### config.mk
export PLATFORM = ihp-sg13g2
export DESIGN_NAME = shift_unit
export DESIGN_NICKNAME = d
export VERILOG_FILES = /design/src/rtl/shift_pkg.sv /design/src/rtl/shift_step.sv /design/src/rtl/shift_unit.sv
export SDC_FILE = /design/constraint.sdc
export NUM_CORES = 1
export LEC_CHECK = 0
export ABC_AREA = 1
export BUFFER_PORTS_ARGS = -buffer_cell sg13g2_buf_2
export CORE_ASPECT_RATIO = 0.6
export CORE_MARGIN = 22
export CORE_UTILIZATION = 25
export DETAILED_ROUTE_END_ITERATION = 12
export SLEW_MARGIN = 10
export SYNTH_ARGS = -nofsm -noshare
export SYNTH_HDL_FRONTEND = slang
export SYNTH_SLANG_ARGS = --single-unit
### constraint.sdc
create_clock -name clk -period 1.34 [get_ports clk]
set_input_delay 0.268 -clock clk [delete_from_list [all_inputs] [get_ports clk]]
set_output_delay 0.268 -clock clk [all_outputs]
set_load 0.05 [all_outputs]
### src/rtl/shift_pkg.sv
// Shared types and mode decode helpers for the multi-cycle shift unit.
package shift_pkg;

    typedef enum logic [2:0] {
        MODE_CARRY_L = 3'b000,
        MODE_CARRY_R = 3'b001,
        MODE_CLEAR_L = 3'b010,
        MODE_CLEAR_R = 3'b011,
        MODE_PAR_L   = 3'b100,
        MODE_PAR_R   = 3'b101,
        MODE_RSVD_0  = 3'b110,
        MODE_RSVD_1  = 3'b111
    } mode_e;

    typedef enum logic [1:0] {
        ST_IDLE  = 2'd0,
        ST_SHIFT = 2'd1,
        ST_DONE  = 2'd2
    } state_e;

    typedef enum logic [1:0] {
        FILL_CARRY  = 2'd0,
        FILL_ZERO   = 2'd1,
        FILL_PARITY = 2'd2
    } fill_e;

    function automatic logic is_left(input mode_e m);
        return ~m[0];
    endfunction

    function automatic logic is_reserved(input mode_e m);
        return m[2] & m[1];
    endfunction

    function automatic fill_e fill_sel(input mode_e m);
        fill_e f;
        case (m[2:1])
            2'b00:   f = FILL_CARRY;
            2'b10:   f = FILL_PARITY;
            default: f = FILL_ZERO;
        endcase
        return f;
    endfunction

endpackage

### src/rtl/shift_step.sv
// Combinational single-bit shift step: one position left or right with mode-selected fill.
module shift_step
    import shift_pkg::*;
#(
    parameter int WIDTH = 8
) (
    input  logic [WIDTH-1:0] data_i,
    input  logic             carry_i,
    input  mode_e            mode_i,
    output logic [WIDTH-1:0] data_o,
    output logic             carry_o
);

    logic fill;

    always_comb begin
        fill = 1'b0;
        case (fill_sel(mode_i))
            FILL_CARRY:  fill = carry_i;
            FILL_PARITY: fill = ^data_i;
            default:     fill = 1'b0;
        endcase

        if (is_left(mode_i)) begin
            carry_o = data_i[WIDTH-1];
            data_o  = {data_i[WIDTH-2:0], fill};
        end else begin
            carry_o = data_i[0];
            data_o  = {fill, data_i[WIDTH-1:1]};
        end
    end

endmodule

### src/rtl/shift_unit.sv
// Multi-cycle shift unit with start/busy/done handshake.
// Define SHIFT_UNIT_FAST_EN to perform all steps in a single SHIFT cycle via an unrolled chain.
module shift_unit
    import shift_pkg::*;
#(
    parameter int WIDTH = 8,
    parameter int CNT_W = $clog2(WIDTH) + 1
) (
    input  logic             clk,
    input  logic             rst_n,
    input  logic             start,
    input  logic [2:0]       mode,
    input  logic [CNT_W-1:0] amt,
    input  logic [WIDTH-1:0] din,
    input  logic             cin,
    output logic             busy,
    output logic             done,
    output logic             err,
    output logic [WIDTH-1:0] dout,
    output logic             cout,
    output logic             parity
);

    state_e           state_q, state_d;
    logic [WIDTH-1:0] data_q, data_d;
    mode_e            mode_q, mode_d;
    logic [CNT_W-1:0] cnt_q, cnt_d;
    logic             carry_q, carry_d;
    logic [WIDTH-1:0] dout_q, dout_d;
    logic             cout_q, cout_d;
    logic             err_q, err_d;

    mode_e            mode_in;
    logic [CNT_W-1:0] amt_clamp;
    logic             carry_init;

    // Result of the work done in one SHIFT cycle, and whether it finishes the op.
    logic [WIDTH-1:0] sh_data;
    logic             sh_carry;
    logic [CNT_W-1:0] sh_cnt;
    logic             sh_last;

    assign mode_in    = mode_e'(mode);
    assign amt_clamp  = (amt > CNT_W'(WIDTH)) ? CNT_W'(WIDTH) : amt;
    assign carry_init = (fill_sel(mode_in) == FILL_ZERO) ? 1'b0 : cin;

`ifdef SHIFT_UNIT_FAST_EN
    logic [WIDTH-1:0] ch_data  [WIDTH+1];
    logic             ch_carry [WIDTH+1];

    assign ch_data[0]  = data_q;
    assign ch_carry[0] = carry_q;

    for (genvar i = 0; i < WIDTH; i++) begin : g_chain
        logic [WIDTH-1:0] st_data;
        logic             st_carry;

        shift_step #(.WIDTH(WIDTH)) u_step (
            .data_i  (ch_data[i]),
            .carry_i (ch_carry[i]),
            .mode_i  (mode_q),
            .data_o  (st_data),
            .carry_o (st_carry)
        );

        // Stages beyond the requested count pass their input straight through.
        assign ch_data[i+1]  = (cnt_q > CNT_W'(i)) ? st_data  : ch_data[i];
        assign ch_carry[i+1] = (cnt_q > CNT_W'(i)) ? st_carry : ch_carry[i];
    end

    assign sh_data  = ch_data[WIDTH];
    assign sh_carry = ch_carry[WIDTH];
    assign sh_cnt   = '0;
    assign sh_last  = 1'b1;
`else
    shift_step #(.WIDTH(WIDTH)) u_step (
        .data_i  (data_q),
        .carry_i (carry_q),
        .mode_i  (mode_q),
        .data_o  (sh_data),
        .carry_o (sh_carry)
    );

    assign sh_cnt  = cnt_q - CNT_W'(1);
    assign sh_last = (cnt_q == CNT_W'(1));
`endif

    always_comb begin
        state_d = state_q;
        data_d  = data_q;
        mode_d  = mode_q;
        cnt_d   = cnt_q;
        carry_d = carry_q;
        dout_d  = dout_q;
        cout_d  = cout_q;
        err_d   = err_q;

        case (state_q)
            ST_IDLE: begin
                if (start) begin
                    data_d  = din;
                    mode_d  = mode_in;
                    cnt_d   = amt_clamp;
                    carry_d = carry_init;
                    if (is_reserved(mode_in)) begin
                        dout_d  = din;
                        cout_d  = cin;
                        err_d   = 1'b1;
                        state_d = ST_DONE;
                    end else if (amt_clamp == '0) begin
                        dout_d  = din;
                        cout_d  = carry_init;
                        err_d   = 1'b0;
                        state_d = ST_DONE;
                    end else begin
                        state_d = ST_SHIFT;
                    end
                end
            end
            ST_SHIFT: begin
                data_d  = sh_data;
                carry_d = sh_carry;
                cnt_d   = sh_cnt;
                if (sh_last) begin
                    dout_d  = sh_data;
                    cout_d  = sh_carry;
                    err_d   = 1'b0;
                    state_d = ST_DONE;
                end
            end
            ST_DONE: state_d = ST_IDLE;
            default: state_d = ST_IDLE;
        endcase
    end

    always_ff @(posedge clk or negedge rst_n) begin
        if (!rst_n) begin
            state_q <= ST_IDLE;
            data_q  <= '0;
            mode_q  <= MODE_CARRY_L;
            cnt_q   <= '0;
            carry_q <= 1'b0;
            dout_q  <= '0;
            cout_q  <= 1'b0;
            err_q   <= 1'b0;
        end else begin
            state_q <= state_d;
            data_q  <= data_d;
            mode_q  <= mode_d;
            cnt_q   <= cnt_d;
            carry_q <= carry_d;
            dout_q  <= dout_d;
            cout_q  <= cout_d;
            err_q   <= err_d;
        end
    end

    assign busy   = (state_q == ST_SHIFT);
    assign done   = (state_q == ST_DONE);
    assign err    = err_q;
    assign dout   = dout_q;
    assign cout   = cout_q;
    assign parity = ^dout_q;

endmodule

# --- Word level (Yosys, flattened, before mapping) ---
# Cells that the tools add are included.
word_totals:
  regBits: 28
  in_bits: 19
  out_inout_bits: 13
  word_cells: 66
classes:
  n_addsub: 1
  magnitude_cmp: 1
  eq_ne: 10
  mux: 33
  bitwise: 1
  reduce_logical: 12
ops:
  columns: ["cell", "n"]
  rows:
  - ["$mux W8", 6]
  - ["$pmux W8 S2", 2]
  - ["$reduce_xor A8 Y1", 2]
  - ["$pmux W2 S2", 3]
  - ["$mux W1", 11]
  - ["$eq A2 B2 Y1 const B", 4]
  - ["$logic_not A2 Y1", 4]
  - ["$mux W2", 4]
  - ["$mux W4", 2]
  - ["$pmux W1 S2", 4]
  - ["$pmux W4 S2", 1]
  - ["$reduce_and A2 Y1", 3]
  - ["$eq A2 B1 Y1 const B", 2]
  - ["$eq A4 B1 Y1 const B", 1]
  - ["$gt A4 B4 Y1 const B", 1]
  - ["$logic_not A4 Y1", 1]
  - ["$reduce_and A4 Y1", 1]
  - ["$sub A4 B1 Y4 const B", 1]
  - ["$ne A3 B3 Y1 const B", 1]
  - ["$ne A2 B1 Y1 const B", 1]
  - ["$ne A2 B2 Y1 const B", 1]
  - ["$reduce_bool A2 Y1", 1]
  - ["$and A1 B1 Y1", 1]

# --- Longest topological paths before layout ---
# Gate-level depths: netlist of run 1.
logic_depth:
  depth_word: 8
  mapped_depth: 9
  depth_no_buf: 9

# --- Hierarchy ---
# Synthesis of run 1 repeated with hierarchy kept, for this count alone.
unflattened:
  hier_cells: 204
  area_unflattened_um2: 3135.1
by_module_without_submodules:
  columns: ["module", "instances", "cells_each", "area_per_inst_um2", "seq_area_each_um2"]
  rows:
  - ["shift_unit", 1, 165, 2730.5, 1371.7]
  - ["shift_step", 1, 39, 404.6, 0.0]

# --- Worst setup path after synthesis of run 1 ---
# Ideal clock, no wire load.
synth_path:
  path_kind: "register to output"
  from: "register dout_q[0] (netlist: dout[0])"
  to: "output port parity"
  t_arrival_ns: 0.960
  required_ns: 1.072
  slack_ns: 0.112
  path_stages_with_launch: 4
  path_buffers: 0
  path_cell_list: "dfrbpq_1 -> xor2_1 -> xnor2_1 -> xnor2_1"
synth_via:
  elab_chain_cells: 1
synth_lines:
  columns: ["item", "line", "source"]
  rows:
  - ["start: declaration", "shift_unit.sv:29", "logic [WIDTH-1:0] dout_q, dout_d;"]
  - ["start signal: assignment", "shift_unit.sv:152", "dout_q <= dout_d;"]
  - ["$reduce_xor A8 Y1", "shift_unit.sv:163", "assign parity = ^dout_q;"]
  - ["end: declaration", "shift_unit.sv:21", "output logic parity"]
# Every way passes these cells.

# --- Worst setup path in the final report of run 1 ---
layout_path:
  from: "register state_q[0]"
  to: "output port busy"
layout_via:
  elab_chain_cells: 1
layout_lines:
  columns: ["item", "line", "source"]
  rows:
  - ["start: declaration", "shift_unit.sv:24", "state_e state_q, state_d;"]
  - ["start signal: assignment", "shift_unit.sv:147", "state_q <= state_d;"]
  - ["$eq A2 B1 Y1", "shift_unit.sv:158", "assign busy = (state_q == ST_SHIFT);"]
  - ["end: declaration", "shift_unit.sv:16", "output logic busy,"]
# Every way passes these cells.

==> results.ini, run 1 <==
[drt]
drt_drc_violations_left = 0
antenna_left = 0
drt-metal2-wl_mm = 2.38
wl_metal4_microns = 10
route.detailed.vias_per_inst = 5.71
routed-wl-metal3_mm = 3.19
routed_wirelength_mm = 5.58
drtIter0Drc = 17
routed_wire_length_per_instance_microns = 25.1
dr.pass1.iters = 5
vias = 1268

[clocking]
cts_tree = built
ctsHoldBuffers = 0
cts_made_buffers = 5
post-cts-setup-buffers = 0
clkSinkCount = 28
cts_root_buffer_type = buf_4
cts-htree-levels = 2
cts_buffer_depth = 2
cts.reportedPaths.clkPinSlew_ns = 0.06
cts.repair.resized = 0
clk-insertion-delay-late_ns = 0.20

[worst_setup_path]
worstPathCellList = inv_2, nor2_2, buf_1, buf_2
critical-path-top-delay-family = buffers and inverters
slowest_cp_cell = dfrbpq_1
type_of_origin_of_the_critical_path = register
path_class = reg2out
crit_arrival_ns = 0.92
cp_data_required_time_ns = 1.07
slowest_delay_ns = 0.21
kind_of_capture_point_of_the_worst_setup_path = output port
worstPathBufferInverterCount = 3
path_max_fanout = 7

[layout]
layout.filler_cells = 742
num_antenna_cells = 0
area_growth_syn_to_layout_pct = 14.8
finish.utilization = 0.299
final_layout_size_suffix_gt1_frac = 0.212
seq_cell_area_sq_um = 1370
nNetsFinal = 243
multiInputGateArea_sq_um = 1290

[synthesis]
synth_comb_area_leader = simple AND/OR/NAND/NOR gates
synth_top_cells_by_area = dfrbpq_1 (48%), nand2_1 (8.5%), mux2_1 (7.1%), xnor2_1 (6.7%), a21oi_1 (4.2%)
postSynthAreaPerCell_sq_um = 16.3
synth_simple_gate_area_frac = 0.173
synth_top_cells_by_count = nand2_1 (33), dfrbpq_1 (28), inv_1 (14), a21oi_1 (13), xnor2_1 (13)
synth_largest_area_cell = dfrbpq_1
synth_compound_area_frac = 0.126
synth.cell_area_sq_um = 2830
synth.most_common_cell = nand2_1
postSynthCellCount = 174
netlist.area_leader.share = 0.485
synth_xor_xnor_area_share = 0.0872
synth_seq_area_share = 0.485
ys.warnings.count = 1
syn-num-nets = 193
synthMuxAreaShare = 0.0706
postSynthRegisterBits = 28
ys.flop_type = dfrbpq_1
distinct_cell_type_count_of_the_synthesized_netlist = 28

[global_route]
grt_first_pass_wirelength_mm = 8.60
grt_antenna_before_repair = 0
globalRouteTotalUtil = 0.0339
overall_overflow_remaining_after_global_route = 0
vias_in_the_first_global_route = 1380
grt_start_max_net_pins = 9

[status]
outcome = finished clean

[floorplan]
die_span_y_microns = 126
core_region_area_sq_um = 10900
fp-row-count = 21
die-area_sq_um = 22900
starting_density_of_the_core = 0.260
ioPinCount = 32
well_taps = 0
chipWidth_microns = 181

[sta]
finalCritPeriodShare = 0.888
maxSlewHeadroom = 0.905
worst_slack_ns = 0.150
slew_violations = 0
achievable-frequency_ghz = 0.840
hold_viol_final = 0
setup-tns-final_ns = 0
least_margin_pin_slew_ns = 0.239
fanout_violations = 0
finalClockSkew_ns = 0.00723
timing.final.crit_period_ns = 1.19
finalSetupViolCount = 0
grt_setup_unrepaired = false
whs_ns = 0.242

[hold_path]
min_path_type = in2reg

[placement]
post-place-ws_ns = 0.187
place_hpwl_mm = 4.65
port_buffers = 31
gpl.final_weighted_congestion = 0.509

[flow_run]
cap_viol_max_count = 0

-- worst reg2reg max path, delay by kind of cell, from the launching register on --
family        cells  stage delay (ns)
xor+xnor          2             0.30
flops             1             0.26
simple gates      6             0.41
-- sequential cells by signal, indices dropped and copies added (netlist names) --
name and count:
cnt_q 4, state_q 2, mode_q 3, err 1
data_q 8, cout 1, dout 8, carry_q 1
-- cell type report --
type	instances	area share
repair buffers	47	0.123
flip-flops and latches	28	0.422
clock buffers	5	0.0223
multi-input cells	124	0.397
inverters	18	0.0346
-- layout by cell type, fill, tap and decap left out, types with 4 or more instances in the layout --
cell type,instances
o21ai_1,12
xnor2_1,13
a21oi_1,13
buf_1,14
buf_2,33
mux2_1,11
xor2_1,4
nand3_1,9
dfrbpq_1,28
nor2_1,7
nand2_1,33
buf_4,5
inv_1,14
a22oi_1,8
-- worst paths after layout --
path | from | endpoint | slack [ns] | cells past startpoint
setup / recovery | state_q[0]$_DFFE_PN0P_ | busy | 0.15 | 4
hold / removal | mode[0] | mode_q[0]$_DFFE_PN0P_ | 0.24 | 3
setup reg to reg | data_q[6]$_DFFE_PN0P_ | dout[0]$_DFFE_PN0P_ | 0.26 | 8
hold reg to reg | mode_q[1]$_DFFE_PN0P_ | mode_q[1]$_DFFE_PN0P_ | 0.30 | 2
max in group asynchronous | rst_n | cnt_q[1]$_DFFE_PN0P_ | 0.74 | 2
min in group asynchronous | rst_n | data_q[0]$_DFFE_PN0P_ | 0.30 | 1
-- stage by stage --
step	cell area, sq um	cells
6_report	3250	222
5_1_grt	3250	222
4_1_cts	3250	222
3_5_place_dp	3180	217
3_3_place_gp	3180	217
2_1_floorplan	2830	174
-- logic make-up (layout without fill, tap and decap cells) --
family / after synthesis / in the layout
compound gates: 36 / 36
xor+xnor: 17 / 17
buf+inv: 22 / 70
flops: 28 / 28
mux: 11 / 11
simple gates: 60 / 60
-- routing by layer --
| layer | vias to the layer above | track usage | part of all wire |
|---|---|---|---|
| Metal1 | 703 | - | - |
| Metal5 | - | 0 | 0 |
| Metal2 | 563 | 0.0627 | 0.43 |
| Metal3 | 2 | 0.0711 | 0.57 |
| Metal4 | 0 | 0 | 0.0018 |
Power of run 1 is left out: the tool's default activity adds up to more than one toggle a clock period on the data nets, which glitch-free logic cannot reach.
==> run 2: changes to the inputs <==
- SYNTH_HIERARCHICAL: default -> 1
==> results.ini, run 2 <==
[sta]
timing.final.crit_period_ns = 1.17
setup-tns-final_ns = 0
achievable-frequency_ghz = 0.852
whs_ns = 0.287
grt_setup_unrepaired = false
finalCritPeriodShare = 0.876
hold_viol_final = 0
maxSlewHeadroom = 0.902
slew_violations = 0
least_margin_pin_slew_ns = 0.247
worst_slack_ns = 0.166
fanout_violations = 0
finalClockSkew_ns = 0.00257
finalSetupViolCount = 0

[placement]
post-place-ws_ns = 0.190
gpl.final_weighted_congestion = 0.516
port_buffers = 31
place_hpwl_mm = 4.84

[flow_run]
cap_viol_max_count = 0

[layout]
num_antenna_cells = 0
layout.filler_cells = 833
area_growth_syn_to_layout_pct = 10.6
nNetsFinal = 266
layout.cells.most_common_list = nand2_1 (50), buf_2 (33), dfrbpq_1 (27)
finish.utilization = 0.289
layout.cells.most_common = nand2_1
final_layout_size_suffix_gt1_frac = 0.216

[synthesis]
postSynthRegisterBits = 28
syn-num-nets = 223
postSynthAreaPerCell_sq_um = 15.4
synth_top_cells_by_count = nand2_1 (50), dfrbpq_1 (28), inv_1 (19)
synth_largest_area_cell = dfrbpq_1
synth_seq_area_share = 0.438
ys.flop_type = dfrbpq_1
postSynthCellCount = 204
netlist.area_leader.share = 0.438
ys.warnings.count = 4
distinct_cell_type_count_of_the_synthesized_netlist = 25
synth_top_cells_by_area = dfrbpq_1 (44%), nand2_1 (12%), mux2_1 (6.9%), xnor2_1 (6.5%), nand3_1 (4.1%)
synth.most_common_cell = nand2_1
synth.cell_area_sq_um = 3140

[clocking]
cts_made_buffers = 5
cts_tree = built
clk-insertion-delay-late_ns = 0.15
cts_buffer_depth = 2
cts.reportedPaths.clkPinSlew_ns = 0.03
cts-htree-levels = 2
clkSinkCount = 28
cts_root_buffer_type = buf_8

[drt]
drtIter0Drc = 50
route.detailed.vias_per_inst = 5.57
drt-metal2-wl_mm = 2.51
routed_wirelength_mm = 5.89
antenna_left = 0
drt_drc_violations_left = 0
routed-wl-metal3_mm = 3.33
dr.pass1.iters = 4
vias = 1364
wl_metal4_microns = 57
routed_wire_length_per_instance_microns = 24.1

[global_route]
grt_first_pass_wirelength_mm = 9.26
globalRouteTotalUtil = 0.0334
overall_overflow_remaining_after_global_route = 0
grt_antenna_before_repair = 0
vias_in_the_first_global_route = 1514
grt_start_max_net_pins = 9

[floorplan]
well_taps = 0
die-area_sq_um = 24700
fp-row-count = 22
core_region_area_sq_um = 12000
die_span_y_microns = 131
chipWidth_microns = 189
ioPinCount = 32
starting_density_of_the_core = 0.261

[status]
outcome = finished clean

[worst_setup_path]
kind_of_capture_point_of_the_worst_setup_path = register
path_class = reg2reg
cp_data_required_time_ns = 1.37
path_max_fanout = 5
crit_arrival_ns = 1.20
type_of_origin_of_the_critical_path = register

[hold_path]
min_path_type = reg2reg

## run 2: changes by cell type after synthesis, moves of 4 or more
| cell | delta |
|---|---|
| nand2_1 | +17 |
| a21oi_1 | -7 |
| nor2_1 | +7 |
| inv_1 | +5 |
| nand3_1 | +5 |
| a22oi_1 | -4 |
| nand2_2 | +4 |
## run 2: kinds of logic after synthesis
kind of cell / share of synthesized area
flops: 0.438
buf+inv: 0.0932
xor+xnor: 0.0833
simple gates: 0.234
compound gates: 0.0763
mux: 0.0758
## run 2: critical path, cell delays in order, from the launching register on
cell and delay [ns]:
dfrbpq_1 0.24, xnor2_1 0.15, xnor2_1 0.12, nand2_1 0.06, nand3_1 0.05, nand3_1 0.08, nand2_1 0.05, inv_1 0.03
o21ai_1 0.11, nand3_1 0.10, nand2_1 0.05
## run 2: area by class of cell
cell class	count	area, sq um	area share
inverter	22	132	0.0382
multi-input combinational	147	1470	0.424
clock buffer	5	118	0.0340
sequential	28	1370	0.396
timing repair buffer	43	372	0.107
## run 2: through the flow
stage	cell area [sq um]	cells
3_5_place_dp	3350	240
4_1_cts	3470	245
3_3_place_gp	3350	240
6_report	3470	245
2_1_floorplan	3140	204
5_1_grt	3470	245
## run 2: what timing repair did
action                                  CTS  global route
gates resized for setup                   0             1
hold buffers                              0             0
setup buffers                             0             0
endpoints found under the setup margin    0             1
## run 2: layer usage
layer   up-vias  global-route usage  share of wire
Metal4        0                   0         0.0097
Metal3       14              0.0682           0.56
Metal2      593              0.0645           0.43
Metal5        -                   0              0
Metal1      757                   -              -
## run 2: path summary, 6_finish.rpt
check	start	endpoint	slack, ns	depth (start not counted)
setup / recovery	data_q[6]$_DFFE_PN0P_	dout[7]$_DFFE_PN0P_	0.17	10
hold / removal	err$_DFFE_PN0P_	err$_DFFE_PN0P_	0.29	2
setup reg to reg	data_q[6]$_DFFE_PN0P_	dout[7]$_DFFE_PN0P_	0.17	10
hold reg to reg	err$_DFFE_PN0P_	err$_DFFE_PN0P_	0.29	2
max in group asynchronous	rst_n	dout[6]$_DFFE_PN0P_	0.65	2
min in group asynchronous	rst_n	data_q[2]$_DFFE_PN0P_	0.37	1
Power of run 2 is left out for the same reason.
==> run 3: changes to the inputs <==
- CORE_MARGIN: 22 -> 25
- MAX_ROUTING_LAYER: default -> Metal4
- SETUP_SLACK_MARGIN: default -> 0.4
==> results.ini, run 3 (synthesis results as in run 2) <==
[sta]
grt_setup_unrepaired = true
hold_viol_final = 0
achievable-frequency_ghz = 0.883
finalClockSkew_ns = 0.00158
setup-tns-final_ns = 0
fanout_violations = 0
timing.final.crit_period_ns = 1.13
least_margin_pin_slew_ns = 0.222
finalCritPeriodShare = 0.845
slew_violations = 0
finalSetupViolCount = 0
maxSlewHeadroom = 0.911

[worst_setup_path]
slowest_cp_cell = dfrbpq_2
critical-path-top-delay-family = simple AND/OR/NAND/NOR gates
kind_of_capture_point_of_the_worst_setup_path = register
worstPathBufferInverterCount = 1
path_max_fanout = 2
crit_arrival_ns = 1.16
slowest_delay_ns = 0.19
cp_data_required_time_ns = 1.37
path_class = reg2reg
worstPathCellList = xnor2_1, xnor2_1, nand2_1, nand3_1, nand3_1, nand2_1, inv_1, o21ai_1, nand3_1, nand2_1
type_of_origin_of_the_critical_path = register

[clocking]
cts_buffer_depth = 2
clkSinkCount = 28
cts_made_buffers = 5
clk-insertion-delay-late_ns = 0.14
cts-htree-levels = 2
cts.reportedPaths.clkPinSlew_ns = 0.03
ctsHoldBuffers = 0
cts_root_buffer_type = buf_8
cts_tree = built

[placement]
place_hpwl_mm = 4.93
gpl.final_weighted_congestion = 0.621
port_buffers = 31
placed_area_sq_um = 3380

[drt]
drtIter0Drc = 72
route.detailed.vias_per_inst = 5.29
routed_wire_length_per_instance_microns = 23.9
routed_wirelength_mm = 6.51
dr.pass1.iters = 4
antenna_left = 0
vias = 1440
drt_drc_violations_left = 0

[floorplan]
chipWidth_microns = 195
die_span_y_microns = 137
fp-row-count = 22
core_region_area_sq_um = 12000
die-area_sq_um = 26600
starting_density_of_the_core = 0.262
ioPinCount = 32
well_taps = 0

[layout]
final_cell_area_sq_um = 3840
layout.cells.most_common = nand2_1
area_growth_syn_to_layout_pct = 22.6
final_layout_size_suffix_gt1_frac = 0.320
nNetsFinal = 291
layout.cells.most_common_list = nand2_1 (48), buf_2 (33), buf_1 (27)
layout.filler_cells = 815
num_antenna_cells = 0

[hold_path]
min_path_type = reg2reg

[global_route]
grt_first_pass_wirelength_mm = 9.95
overall_overflow_remaining_after_global_route = 0
vias_in_the_first_global_route = 1581
grt_start_max_net_pins = 9
grt_antenna_before_repair = 0
globalRouteTotalUtil = 0.0462

[status]
outcome = finished clean

[flow_run]
cap_viol_max_count = 0

==> run 3: metrics by stage <==
stage	cells	utilization	worst slack [ns]	hold slack, ns
floorplan	204	-	0.207	0.267
global placement	240	0.282	0.218	0.281
detailed placement	240	0.282	0.210	0.283
CTS	260	0.307	0.213	0.294
global route	272	0.321	0.0706	0.307
finish	272	0.321	0.208	0.291
==> run 3: worst paths after layout <==
path,slack [ns],start,cells past startpoint,end
worst max-delay path,0.21,data_q[1]$_DFFE_PN0P_,10,dout[0]$_DFFE_PN0P_
worst min-delay path,0.29,carry_q$_DFFE_PN0P_,2,carry_q$_DFFE_PN0P_
worst max register to register,0.21,data_q[1]$_DFFE_PN0P_,10,dout[0]$_DFFE_PN0P_
worst min register to register,0.29,carry_q$_DFFE_PN0P_,2,carry_q$_DFFE_PN0P_
max in group asynchronous,0.71,rst_n,2,data_q[4]$_DFFE_PN0P_
min in group asynchronous,0.34,rst_n,1,data_q[3]$_DFFE_PN0P_
==> run 3: timing repair <==
action | 4_1_cts | 5_1_grt
setup endpoints to repair | 20 | 25
pin swaps | 19 | 12
setup buffers | 13 | 12
gates resized for setup | 14 | 17
==> run 3: final cells by class <==
cell class                 count  area, sq um  area share
multi-input combinational    147         1490       0.388
sequential                    28         1410       0.366
timing repair buffer          68          680       0.177
clock buffer                   7          132      0.0345
inverter                      22          132      0.0345
==> run 3: worst reg2reg max path, stage by stage, from the launching register on <==
cell and delay (ns):
dfrbpq_2 0.19, xnor2_1 0.14, xnor2_1 0.13, nand2_1 0.06, nand3_1 0.06, nand3_1 0.09, nand2_1 0.05, inv_1 0.03
o21ai_1 0.13, nand3_1 0.10, nand2_1 0.05
==> run 3: metal layers <==
metal | share of wire | track usage | wire, microns
Metal4 | 0.0054 | 0 | 35
Metal3 | 0.52 | 0.0647 | 3390
Metal5 | 0 | - | 0
Metal2 | 0.47 | 0.0671 | 3080
Power of run 3 is left out for the same reason.
